### src/rtl/sram_wr_arbiter.sv
// Round-robin write arbiter and access sequencer for the 8-word SRAM FIFO buffer.
// Two producers share the buffer's write port; one consumer's reads pass through.
module sram_wr_arbiter #(
  parameter int unsigned BITS       = 12,
  parameter int unsigned WORD_DEPTH = 8,
  parameter int unsigned ADDR_WIDTH = 3
) (
  input  logic                  clk,
  input  logic                  rst_n,
  input  logic                  req0,
  input  logic                  req1,
  input  logic [BITS-1:0]       data0,
  input  logic [BITS-1:0]       data1,
  output logic                  gnt0,
  output logic                  gnt1,
  input  logic                  rd_req,
  output logic                  rd_gnt,
  input  logic                  clr_err,
  output logic                  mem_write,
  output logic                  mem_read,
  output logic [BITS-1:0]       mem_data_in,
  input  logic                  mem_ready,
  input  logic                  mem_overflow,
  output logic [ADDR_WIDTH:0]   count,
  output logic                  err
);

  typedef enum logic [1:0] {StInit, StRun, StHalt} state_e;

  localparam logic [ADDR_WIDTH:0] DepthW = WORD_DEPTH[ADDR_WIDTH:0];
  localparam logic [ADDR_WIDTH:0] CntOne = {{ADDR_WIDTH{1'b0}}, 1'b1};

  state_e              state_q, state_d;
  logic [ADDR_WIDTH:0] count_q, count_d;
  logic                last_q, last_d;
  logic                err_q, err_d;
  logic                mem_write_q, mem_write_d;
  logic                mem_read_q, mem_read_d;
  logic [BITS-1:0]     mem_data_in_q, mem_data_in_d;

  logic run, wr_ok, wr_acc;

  // Grants are forced low while reset is asserted, independent of the state register.
  assign run    = rst_n && (state_q == StRun);
  assign wr_ok  = count_q < DepthW;
  assign gnt0   = run && wr_ok && req0 && (!req1 || last_q);
  assign gnt1   = run && wr_ok && req1 && (!req0 || !last_q);
  assign rd_gnt = run && rd_req && (count_q != '0);
  assign wr_acc = gnt0 || gnt1;

  always_comb begin
    state_d       = state_q;
    count_d       = count_q;
    last_d        = last_q;
    err_d         = err_q;
    mem_write_d   = wr_acc;
    mem_read_d    = rd_gnt;
    mem_data_in_d = mem_data_in_q;

    unique case (state_q)
      StInit:  if (mem_ready)    state_d = StRun;
      StRun:   if (mem_overflow) state_d = StHalt;
      StHalt:  if (clr_err)      state_d = StInit;
      default: state_d = StInit;
    endcase

    if (wr_acc && !rd_gnt) begin
      count_d = count_q + CntOne;
    end else if (rd_gnt && !wr_acc) begin
      count_d = count_q - CntOne;
    end

    if (gnt1) begin
      last_d        = 1'b1;
      mem_data_in_d = data1;
    end else if (gnt0) begin
      last_d        = 1'b0;
      mem_data_in_d = data0;
    end

    // A fresh overflow wins over a simultaneous clear.
    if (mem_overflow) begin
      err_d = 1'b1;
    end else if (clr_err && (state_q == StHalt)) begin
      err_d = 1'b0;
    end
  end

  always_ff @(posedge clk) begin
    if (!rst_n) begin
      state_q       <= StInit;
      count_q       <= '0;
      last_q        <= 1'b1;
      err_q         <= 1'b0;
      mem_write_q   <= 1'b0;
      mem_read_q    <= 1'b0;
      mem_data_in_q <= '0;
    end else begin
      state_q       <= state_d;
      count_q       <= count_d;
      last_q        <= last_d;
      err_q         <= err_d;
      mem_write_q   <= mem_write_d;
      mem_read_q    <= mem_read_d;
      mem_data_in_q <= mem_data_in_d;
    end
  end

  assign count       = count_q;
  assign err         = err_q;
  assign mem_write   = mem_write_q;
  assign mem_read    = mem_read_q;
  assign mem_data_in = mem_data_in_q;

endmodule

### config.mk
export PLATFORM = asap7
export DESIGN_NAME = sram_wr_arbiter
export DESIGN_NICKNAME = d
export VERILOG_FILES = /design/src/rtl/sram_wr_arbiter.sv
export SDC_FILE = /design/constraint.sdc
export NUM_CORES = 1
export LEC_CHECK = 0
export BUFFER_PORTS_ARGS = -buffer_cell BUFx4_ASAP7_75t_R
export CAP_MARGIN = 25
export CELL_PAD_IN_SITES_DETAIL_PLACEMENT = 1
export CELL_PAD_IN_SITES_GLOBAL_PLACEMENT = 2
export CORE_MARGIN = 3
export CORE_UTILIZATION = 30
export CORNER = TC
export CTS_CLUSTER_DIAMETER = 15
export DETAILED_ROUTE_END_ITERATION = 8
export PLACE_DENSITY_LB_ADDON = 0.1
export SLEW_MARGIN = 20
export SYNTH_ARGS = -nofsm -noshare
export SYNTH_HDL_FRONTEND = slang
export SYNTH_SLANG_ARGS = --single-unit
### constraint.sdc
# times in ps, capacitances in fF
create_clock -name clk -period 500 [get_ports clk]
set_input_delay 0 -clock clk [delete_from_list [all_inputs] [get_ports clk]]
set_output_delay 0 -clock clk [all_outputs]
set_load 0.5 [all_outputs]
Yosys cells after proc, flatten, opt, wreduce, memory -nomap -nowiden
Index checks and enable logic that the tools add are counted.
W data, S select, Z words.
{ "totals": {"reg_bits": 22, "input_bits": 32, "word_cells": 52} }
{ "op_classes": {"addsub": 2, "reduce_logical": 26, "bitwise_logic": 1, "n_lt_le_gt_ge": 1, "mux": 10, "n_eq_ne": 5} }
{ "ops": {"columns": ["operator", "count"], "rows": [
  ["$mux W12", 2],
  ["$logic_and A1 B1 Y1", 11],
  ["$mux W4", 2],
  ["$mux W2", 3],
  ["$ne A2 B2 Y1 const B", 3],
  ["$pmux W2 S3", 1],
  ["$reduce_bool A2 Y1", 3],
  ["$logic_not A1 Y1", 5],
  ["$add A4 B1 Y4 const B", 1],
  ["$lt A4 B4 Y1 const B", 1],
  ["$reduce_bool A4 Y1", 1],
  ["$sub A4 B1 Y4 const B", 1],
  ["$logic_or A1 B1 Y1", 3],
  ["$reduce_and A3 Y1", 1],
  ["$eq A2 B1 Y1 const B", 1],
  ["$eq A2 B2 Y1 const B", 1],
  ["$logic_not A2 Y1", 1],
  ["$mux W1", 2],
  ["$reduce_or A2 Y1", 1],
  ["$not A1 Y1", 1]
]} }

Logic depth before layout (Yosys ltp)
Gate-level depths: netlist of the first run.
{ "depth": {"depth_word": 10, "depth_mapped": 9, "ltp_nobuf": 8} }

Least setup slack after synthesis of the first run
Ideal clock, no wire load.
{ "synth_path": {"path_kind": "flip-flop to flip-flop", "from": "reg state_q[1]", "to": "reg count_q[2], in the netlist count[2]", "setup_time_ps": 17.9, "arrival_ps": 293.9, "path_stages_with_launch": 9, "path_slack_ps": 188.3, "cell_sequence": "DFFHQNx1 > INVx1 > OR5x1 > BUFx6f > AO21x1 > FAx1 > AND4x1 > OA21x2 > OA21x2"} }
{ "synth_via": {"elab_chain_cells": 9, "elab_cells_between_ends": 16, "cone_classes": "eq/ne: 1; mux: 1; reduce/logical: 14"} }
{ "synth_rtl": {"columns": ["element", "line_no", "source"], "rows": [
  ["start: declaration", "33", "state_e state_q, state_d;"],
  ["start signal: assignment", "91", "state_q <= StInit;"],
  ["start signal: assignment", "99", "state_q <= state_d;"],
  ["$eq A2 B1 Y1 (*)", "44", "assign run = rst_n && (state_q == StRun);"],
  ["$logic_and A1 B1 Y1 (*)", "44", null],
  ["$logic_and A1 B1 Y1", "46, 47", null],
  ["$logic_and A1 B1 Y1 (on tied branches) (2 in series)", "46, 47", null],
  ["$logic_or A1 B1 Y1", "49", "assign wr_acc = gnt0 || gnt1;"],
  ["$logic_not A1 Y1", "69", "end else if (rd_gnt && !wr_acc) begin"],
  ["$logic_and A1 B1 Y1", "69", null],
  ["$reduce_bool A2 Y1 (no line)", null, null],
  ["end signal: assignment", "100", "count_q <= count_d;"],
  ["end: declaration", "34", "logic [ADDR_WIDTH:0] count_q, count_d;"]
]} }
Mark *: on every way between the ends. The rest lies on a longest branch, timed or not.
A chain may end at the register's enable or synchronous reset.

Worst setup path in the final report of the first run
Same ends and word-level chain as after synthesis.

==> results of run 1 <==
worst max-delay path, cell delays in order, from the launching register on:
cell and delay [ps]:
DFFHQNx1 74, INVx1 22, OR5x1 50, AO21x1 32, FAx1 30, AND4x1 44
OA21x2 25, OA21x2 20
flip-flops by register name, summed over array words and instances, names as in the netlist:
| register | flops |
|---|---|
| last_q | 1 |
| mem_write | 1 |
| state_q | 2 |
| mem_data_in | 12 |
| err | 1 |
| mem_read | 1 |
| count | 4 |
cells in the mapped netlist (all sizes together):
| cell | count | share of area |
|---|---|---|
| INV | 33 | 0.085 |
| DFFHQN | 22 | 0.37 |
| AND3 | 16 | 0.080 |
| NAND2 | 15 | 0.079 |
| AO21 | 14 | 0.070 |
| OA211 | 14 | 0.094 |
| BUF | 8 | 0.040 |
| OA21 | 6 | 0.035 |
| AND4 | 5 | 0.031 |
| NOR2 | 4 | 0.020 |
| AND2 | 2 | 0.013 |
| OR5 | 2 | 0.014 |
| XNOR2 | 2 | 0.020 |
| AOI221 | 1 | 0.012 |
| FA | 1 | 0.012 |
| NOR3 | 1 | 0.0092 |
| OAI21 | 1 | 0.0067 |
| OR2 | 1 | 0.0050 |
| OR3 | 1 | 0.0050 |
area by class of cell:
type                    count  area, um2  area share
clock buffers               4      0.335      0.0136
inverters                  33       1.47      0.0596
multi-input cells          86       8.82       0.357
flip-flops and latches     22       6.42       0.260
well taps                  54       1.57      0.0638
repair buffers             62       6.08       0.246
repair_timing:
item | 4_1_cts | 5_1_grt
resized for setup | 0 | 0
endpoints found under the hold margin | 7 | 1
hold buffers | 7 | 1
setup buffers | 0 | 0
power groups by stage:
stage,Combinational (mW),Clock [mW],Sequential [mW]
after global placement,0.0288,0,0.0604
after floorplan,0.0166,0,0.0602
final,0.0297,0.0259,0.0581
after CTS,0.0301,0.0267,0.0581
after detailed placement,0.0290,0,0.0605
after global routing,0.0317,0.0282,0.0583
worst paths after layout:
kind | slack, ps | endpoint | start | cells past startpoint
setup reg to reg | 194 | count[2]$_SDFFE_PN0P_ | state_q[1]$_SDFFE_PN0P_ | 7
hold / removal | 3 | mem_data_in[4]$_SDFFE_PN0P_ | data0[4] | 3
setup / recovery | 194 | count[2]$_SDFFE_PN0P_ | state_q[1]$_SDFFE_PN0P_ | 7
hold reg to reg | 68 | state_q[0]$_SDFFE_PN0P_ | state_q[1]$_SDFFE_PN0P_ | 1
stage by stage:
step	instance area [um2]	worst slack (ps)	total power, mW	hold slack [ps]
finish	24.7	194	0.114	3.01
global route	24.7	182	0.118	0.593
CTS	24.6	193	0.115	1.60
detailed placement	23.8	194	0.0895	37.9
global placement	23.8	205	0.0893	37.8
floorplan	17.4	188	0.0768	9.47
layer usage:
layer / track usage / wire [um] / part of all wire / vias to the layer above
M7: 0 / 0 / 0 / -
M6: 0 / 0 / 0 / 0
M5: 0.0224 / 54 / 0.10 / 0
M4: 0.0359 / 87 / 0.17 / 29
M3: 0.0585 / 210 / 0.41 / 80
M2: 0.0545 / 165 / 0.32 / 753
M1: - / - / - / 603
cell families after synthesis:
kind of cell / after synthesis / share of synthesized area
AO/OA/AOI/OAI: 36 / 0.218
XOR/XNOR: 2 / 0.0201
adder cells (fa/ha/maj): 1 / 0.0117
buffers and inverters: 41 / 0.125
flip-flops: 22 / 0.369
AND/OR/NAND/NOR: 47 / 0.257
==> results.yml, run 1 <==
floorplan:
  die_w_um: 13.6
  die_height_um: 13.6
  io_pins: 54
  dieArea_um2: 185
  initial_core_util: 0.316
  row_count: 27
  core_um2: 55.1
grt:
  first_global_vias: 1507
  grt_max_degree: 28
  grtUsageTotal: 0.0342
  grt_pass1_wl_um: 778
  grt_overflow: 0
finish:
  insertedDiodeCount: 0
  area_growth_pct: 41.9
  final_common_cell: "BUFx4"
  finish.utilization: 0.448
  final_cell_count_no_fill: 261
  drive_above_1_share: 0.459
  final_cell_mix: "BUFx4 (53), INVx1 (31), DFFHQNx1 (22)"
  fin_nets: 241
  num-fill-cells: 385
setup_path:
  worstPathArrival_ps: 344
  end_kind: "flop"
  crit_type: "reg2reg"
  crit_required_ps: 539
  cp-start-kind: "flop"
  cp_max_fo: 6
pwr:
  power.internal_uw: 83.6
  power_frac_seq: 0.511
  p_sw_uw: 30.0
  leakage_nw: 24.0
  p_sw_frac: 0.264
  peakVddDrop_v: 0.000997
  clock_power_share: 0.228
  powerDensity_mw_per_mm2: 4600
  comb_power_share: 0.261
synth:
  seq_area_frac_synth: 0.369
  synth_area_per_cell_um2: 0.117
  syn-cell-area_um2: 17.4
  synth_nets: 182
  ys_types: 26
  yosysWarnings: 1
  syn_inst: 149
  synth_seq_cells: 22
timing:
  hold_viol_final: 0
  period_minus_slack_ps: 306
  slew_headroom: 0.734
  finalSetupViolCount: 0
  finClkSkew_ps: 4.33
  fmax_mhz: 3270
  tightestPinTransition_ps: 85.1
  maxSlewViolCount: 0
  fin_crit_sh: 0.611
  grt_setup_unrepaired: "false"
  setup-tns-final_ps: 0
cts:
  path_clk_slew_ps: 39
  cts_made_buffers: 3
  cts.sinks: 22
  cts_root_buf: "BUFx2"
  htree_levels: 1
  cts_buffer_depth: 2
  clock_latency_ps: 48
  cts_tree: "built"
drt:
  drc: 0
  vias_per_cell: 5.61
  drt-pass1-iter-count: 4
  postRouteAntennaNets: 0
  wire_per_inst_um: 1.98
  drtIter0Drc: 42
  num_vias: 1465
  wirelength_um: 517
place:
  post-dp-hpwl_um: 432
  port-buffer-count: 53
  gp_congestion: 0.509
  placedCellCount: 249
flow_run:
  cap_violations: 0
worst_hold_path:
  hold_class: "in2reg"
run_status:
  status: "completed"
(Power assumes the default switching activity.)
==> run 2, diff against run 1 <==
--- a/config.mk
+++ b/config.mk
@@ -10,7 +10,7 @@
 export CELL_PAD_IN_SITES_DETAIL_PLACEMENT = 1
 export CELL_PAD_IN_SITES_GLOBAL_PLACEMENT = 2
 export CORE_MARGIN = 3
-export CORE_UTILIZATION = 30
+export CORE_UTILIZATION = 26
 export CORNER = TC
 export CTS_CLUSTER_DIAMETER = 15
 export DETAILED_ROUTE_END_ITERATION = 8
==> constraint.sdc (replaced) <==
# times in ps, capacitances in fF
create_clock -name clk -period 280 [get_ports clk]
set_input_delay 0 -clock clk [delete_from_list [all_inputs] [get_ports clk]]
set_output_delay 0 -clock clk [all_outputs]
set_load 0.5 [all_outputs]
==> run 2 against run 1 <==
Net effect:
- hold slack worse by 0.52 ps
- first-iteration DRC count rose by 33%
- total power is 79% higher
- via count up 2.8%
- sequential share of layout area down 1.7 points
- clock skew is 0.49 ps higher
- die area rose by 8.5%
- critical path type unchanged
==> results.yml, run 2 (synthesis results as in run 1) <==
cts:
  cts_buffer_depth: 2
  clock_latency_ps: 48
  htree_levels: 1
  cts_tree: "built"
  path_clk_slew_ps: 38
  cts.sinks: 22
  cts_made_buffers: 3
  cts_root_buf: "BUFx2"
timing:
  grt_setup_unrepaired: "true"
  tightestPinTransition_ps: 67.9
  holdWs_ps: 2.49
  slew_headroom: 0.788
  fmax_mhz: 3570
  maxSlewViolCount: 0
  period_minus_slack_ps: 280
  hold_viol_final: 0
  fin_crit_sh: 1.00
  finalSetupViolCount: 0
  finClkSkew_ps: 4.82
place:
  port-buffer-count: 53
  placed_area_um2: 24.9
  post-dp-hpwl_um: 473
  gp_congestion: 0.520
  placedCellCount: 265
finish:
  final_common_cell: "BUFx4"
  final_cell_mix: "BUFx4 (53), INVx1 (31), DFFHQNx1 (22)"
  final_area_um2: 26.5
  num-fill-cells: 431
  finish.utilization: 0.414
  insertedDiodeCount: 0
  drive_above_1_share: 0.504
  final_cell_count_no_fill: 282
  largest_reg_flops: 12
  fin_nets: 259
  area_growth_pct: 52.0
drt:
  wire_per_inst_um: 2.02
  num_vias: 1506
  vias_per_cell: 5.34
  drtIter0Drc: 56
  wirelength_um: 569
  drt-pass1-iter-count: 4
  postRouteAntennaNets: 0
  drc: 0
grt:
  grt_max_degree: 28
  grt_overflow: 0
  grt_pass1_wl_um: 849
  first_global_vias: 1575
  grtUsageTotal: 0.0346
setup_path:
  crit_type: "reg2reg"
  cp-start-kind: "flop"
  end_kind: "flop"
  worstPathArrival_ps: 320
  cp_max_fo: 4
  crit_required_ps: 321
pwr:
  leakage_nw: 27.4
  comb_power_share: 0.307
  total_power_uw: 204
  power.internal_uw: 149
  p_sw_frac: 0.266
  peakVddDrop_v: 0.00164
  power_frac_seq: 0.505
  powerDensity_mw_per_mm2: 7690
  p_sw_uw: 54.1
  clock_power_share: 0.187
floorplan:
  dieArea_um2: 201
  row_count: 29
  initial_core_util: 0.273
  core_um2: 63.8
  die_height_um: 14.2
  io_pins: 54
  die_w_um: 14.2
worst_hold_path:
  hold_class: "in2reg"
flow_run:
  cap_violations: 0
run_status:
  status: "completed"
==> run 2: cell count changes in the layout (fill, tap and decap cells not counted), sizes merged <==
cell and change:
BUF +17
==> run 2: repair_timing <==
action	CTS	global route
setup endpoints to repair	2	10
gates resized for setup	3	3
hold buffers	5	1
setup buffers	4	5
endpoints found under the hold margin	4	1
pin swaps	4	2
==> run 2: stage by stage <==
stage               TNS (ps)  setup slack, ps
floorplan              -33.4            -30.2
global placement       -3.71            -3.71
detailed placement     -11.1            -10.1
CTS                    -2.84            -2.84
global route           -15.4            -8.51
finish                     0           0.0865
==> run 2: worst max-delay path: stages, from the launching register on <==
cell      delay [ps]
DFFHQNx1          70
OR5x1             55
AO21x2            33
FAx1              28
AND4x1            43
OA21x2            25
OA21x2            20
==> run 2: path summary, 6_finish.rpt <==
| path | start | to | slack, ps | depth (start not counted) |
|---|---|---|---|---|
| worst max-delay path | state_q[0]$_SDFFE_PN0P_ | count[2]$_SDFFE_PN0P_ | 0.09 | 6 |
| worst min-delay path | rst_n | count[3]$_SDFFE_PN0P_ | 2 | 4 |
| worst max register to register | state_q[0]$_SDFFE_PN0P_ | count[2]$_SDFFE_PN0P_ | 0.09 | 6 |
| worst min register to register | state_q[1]$_SDFFE_PN0P_ | state_q[0]$_SDFFE_PN0P_ | 77 | 2 |
==> run 2: area by class of cell <==
| cell class | count | area (um2) | area share |
|---|---|---|---|
| Tap cell | 58 | 1.69 | 0.0639 |
| Sequential cell | 22 | 6.42 | 0.242 |
| Inverter | 33 | 1.47 | 0.0556 |
| Clock buffer | 3 | 0.219 | 0.00826 |
| Multi-Input combinational cell | 86 | 8.84 | 0.334 |
| Timing Repair Buffer | 80 | 7.83 | 0.296 |
==> run 2: power groups by stage <==
stage | Combinational (mW) | Sequential, mW | Clock, mW
after CTS | 0.0610 | 0.103 | 0.0396
after detailed placement | 0.0580 | 0.107 | 0
final | 0.0625 | 0.103 | 0.0381
after floorplan | 0.0296 | 0.107 | 0
after global routing | 0.0663 | 0.103 | 0.0419
after global placement | 0.0571 | 0.107 | 0
==> run 2: metal layers <==
metal / part of all wire / track usage / vias to the layer above / routed length (um)
M3: 0.42 / 0.0622 / 73 / 240
M2: 0.31 / 0.0558 / 763 / 179
M1: - / - / 637 / -
M5: 0.11 / 0.0264 / 0 / 61
M6: 0 / 0 / 0 / 0
M4: 0.15 / 0.0281 / 33 / 88
M7: 0 / 0 / - / 0
==> run 3, diff against run 2 <==
==> constraint.sdc (replaced) <==
# times in ps, capacitances in fF
create_clock -name clk -period 280 [get_ports clk]
set_input_delay 0 -clock clk [delete_from_list [all_inputs] [get_ports clk]]
set_output_delay 0 -clock clk [all_outputs]
set_load 2 [all_outputs]
==> run 3 against run 2 <==
Net effect:
- the flow now finishes with violations (setup timing)
- clock power grew 12%
- critical path depth stayed put
- global-route usage fell by 0.16 points
- final cell count up 1.1%
- sequential share of layout area is 0.20 points lower
- clock-buffer cell count is the same
- wire length shrank 3.7%
- register-to-register slack lost 2 ps
- flip-flop and latch count unchanged
- cell area up 0.83%
- clock skew shrank 1.2 ps
==> results.yml, run 3 (synthesis results as in run 1) <==
place:
  gp_congestion: 0.542
  placed_area_um2: 24.9
  post-dp-hpwl_um: 456
  port-buffer-count: 53
timing:
  fmax_mhz: 3550
  tightestPinTransition_ps: 84.2
  finalSetupViolCount: 1
  setup-tns-final_ps: -1.77
  holdWs_ps: 2.31
  setup_ws_ps: -1.77
  fin_crit_sh: 1.01
  period_minus_slack_ps: 282
  finClkSkew_ps: 3.62
  hold_viol_final: 0
  maxSlewViolCount: 0
  grt_setup_unrepaired: "true"
  slew_headroom: 0.737
drt:
  drt-pass1-iter-count: 4
  wire_per_inst_um: 1.92
  drc: 0
  vias_per_cell: 5.36
  wl_m4_um: 71
  m2Wirelength_um: 183
  num_vias: 1527
  drtIter0Drc: 16
  postRouteAntennaNets: 0
  wl_m3_um: 231
  wirelength_um: 548
finish:
  fin_nets: 261
  insertedDiodeCount: 0
  final_cell_mix: "BUFx4 (52), INVx1 (31), DFFHQNx1 (22)"
  area_growth_pct: 53.3
  final_common_cell: "BUFx4"
  largest_reg_flops: 12
  final_area_um2: 26.7
  drive_above_1_share: 0.515
setup_path:
  end_kind: "flop"
  reg2reg_from: "state_q[0]$_SDFFE_PN0P_"
  cp_max_fo: 4
  cp-start-kind: "flop"
  r2r_end: "count[2]$_SDFFE_PN0P_"
  max_stage_delay_ps: 72
  r2r_cells: 6
  cp_cell_sequence: "OR5x1, AO21x2, FAx1, AND4x1, OA21x2, OA21x2"
  worstPathArrival_ps: 323
  cp_common_cell: "OA21x2"
  crit_required_ps: 321
  rrSetupSlack_ps: -2
  critPathSlowestCell: "DFFHQNx1"
  cp-startpoint: "state_q[0]$_SDFFE_PN0P_"
  crit_path_end: "count[2]$_SDFFE_PN0P_"
  critPathTopFamily: "simple AND/OR/NAND/NOR gates"
  crit_type: "reg2reg"
  path_depth: 6
  cp.buffers_inverters: 0
grt:
  grt_max_degree: 28
  grtUsageTotal: 0.0330
  grt_overflow: 0
  grt_pass1_wl_um: 827
  first_global_vias: 1575
cts:
  cts.sinks: 22
  clock_latency_ps: 48
  cts_made_buffers: 3
  cts_root_buf: "BUFx2"
  htree_levels: 1
  cts_tree: "built"
  path_clk_slew_ps: 41
  cts_buffer_depth: 2
floorplan:
  initial_core_util: 0.273
  dieArea_um2: 201
  io_pins: 54
  core_um2: 63.8
  die_height_um: 14.2
  die_w_um: 14.2
  row_count: 29
worst_hold_path:
  hold_class: "in2reg"
pwr:
  leakage_nw: 27.4
  peakVddDrop_v: 0.00192
  powerDensity_mw_per_mm2: 7840
run_status:
  status: "complete, but fails checks"
  violations: "setup timing"
flow_run:
  cap_violations: 0
## run 3: worst min path at each step
stage	cells past startpoint	slack, ps	start	end
global route	3	0.4	data0[3]	mem_data_in[3]$_SDFFE_PN0P_
finish	3	2	data0[9]	mem_data_in[9]$_SDFFE_PN0P_
detailed placement	2	38	mem_overflow	err$_SDFFE_PN0P_
global placement	2	38	mem_overflow	err$_SDFFE_PN0P_
floorplan	2	9	rst_n	count[3]$_SDFFE_PN0P_
CTS	3	0.5	data0[7]	mem_data_in[7]$_SDFFE_PN0P_
## run 3: metal layers
layer  up-vias  global-route usage  share of wire
M7           -                   0              0
M6           0                   0              0
M5           0              0.0233           0.11
M4          34              0.0279           0.13
M3          75              0.0588           0.42
M2         776              0.0546           0.33
M1         642                   -              -
## run 3: report_power, final
part | total [mW] | leakage [nW] | switching (mW) | internal, mW
Clock | 0.0425 | 0.281 | 0.0299 | 0.0127
Sequential | 0.103 | 4.88 | 0.00346 | 0.0994
Combinational | 0.0638 | 22.2 | 0.0258 | 0.0380
## run 3: timing repair
action / 4_1_cts / 5_1_grt
setup buffers: 1 / 4
pin swaps: 3 / 0
hold buffers: 7 / 4
hold endpoints to repair: 5 / 4
resized for setup: 3 / 1
endpoints found under the setup margin: 2 / 3
## run 3: worst register-to-register path: stages, from the launching register on
cell      delay, ps
DFFHQNx1         72
OR5x1            54
AO21x2           33
FAx1             28
AND4x1           43
OA21x2           25
OA21x2           20
## run 3: stage by stage
stage | setup slack (ps) | utilization | instances | total power, mW
floorplan | -31.3 | - | 149 | 0.140
global placement | 4.42 | 0.391 | 265 | 0.167
detailed placement | -0.194 | 0.391 | 265 | 0.168
CTS | -0.617 | 0.406 | 277 | 0.210
global route | -7.20 | 0.418 | 285 | 0.217
finish | -1.77 | 0.418 | 285 | 0.209
## run 3: cell type report
cell class	instances	area, um2
Fill cell	433	37.2
Multi-Input combinational cell	86	8.95
Timing Repair Buffer	82	7.86
Sequential cell	22	6.42
Tap cell	58	1.69
Inverter	33	1.47
Clock buffer	3	0.219
Clock inverter	1	0.0729
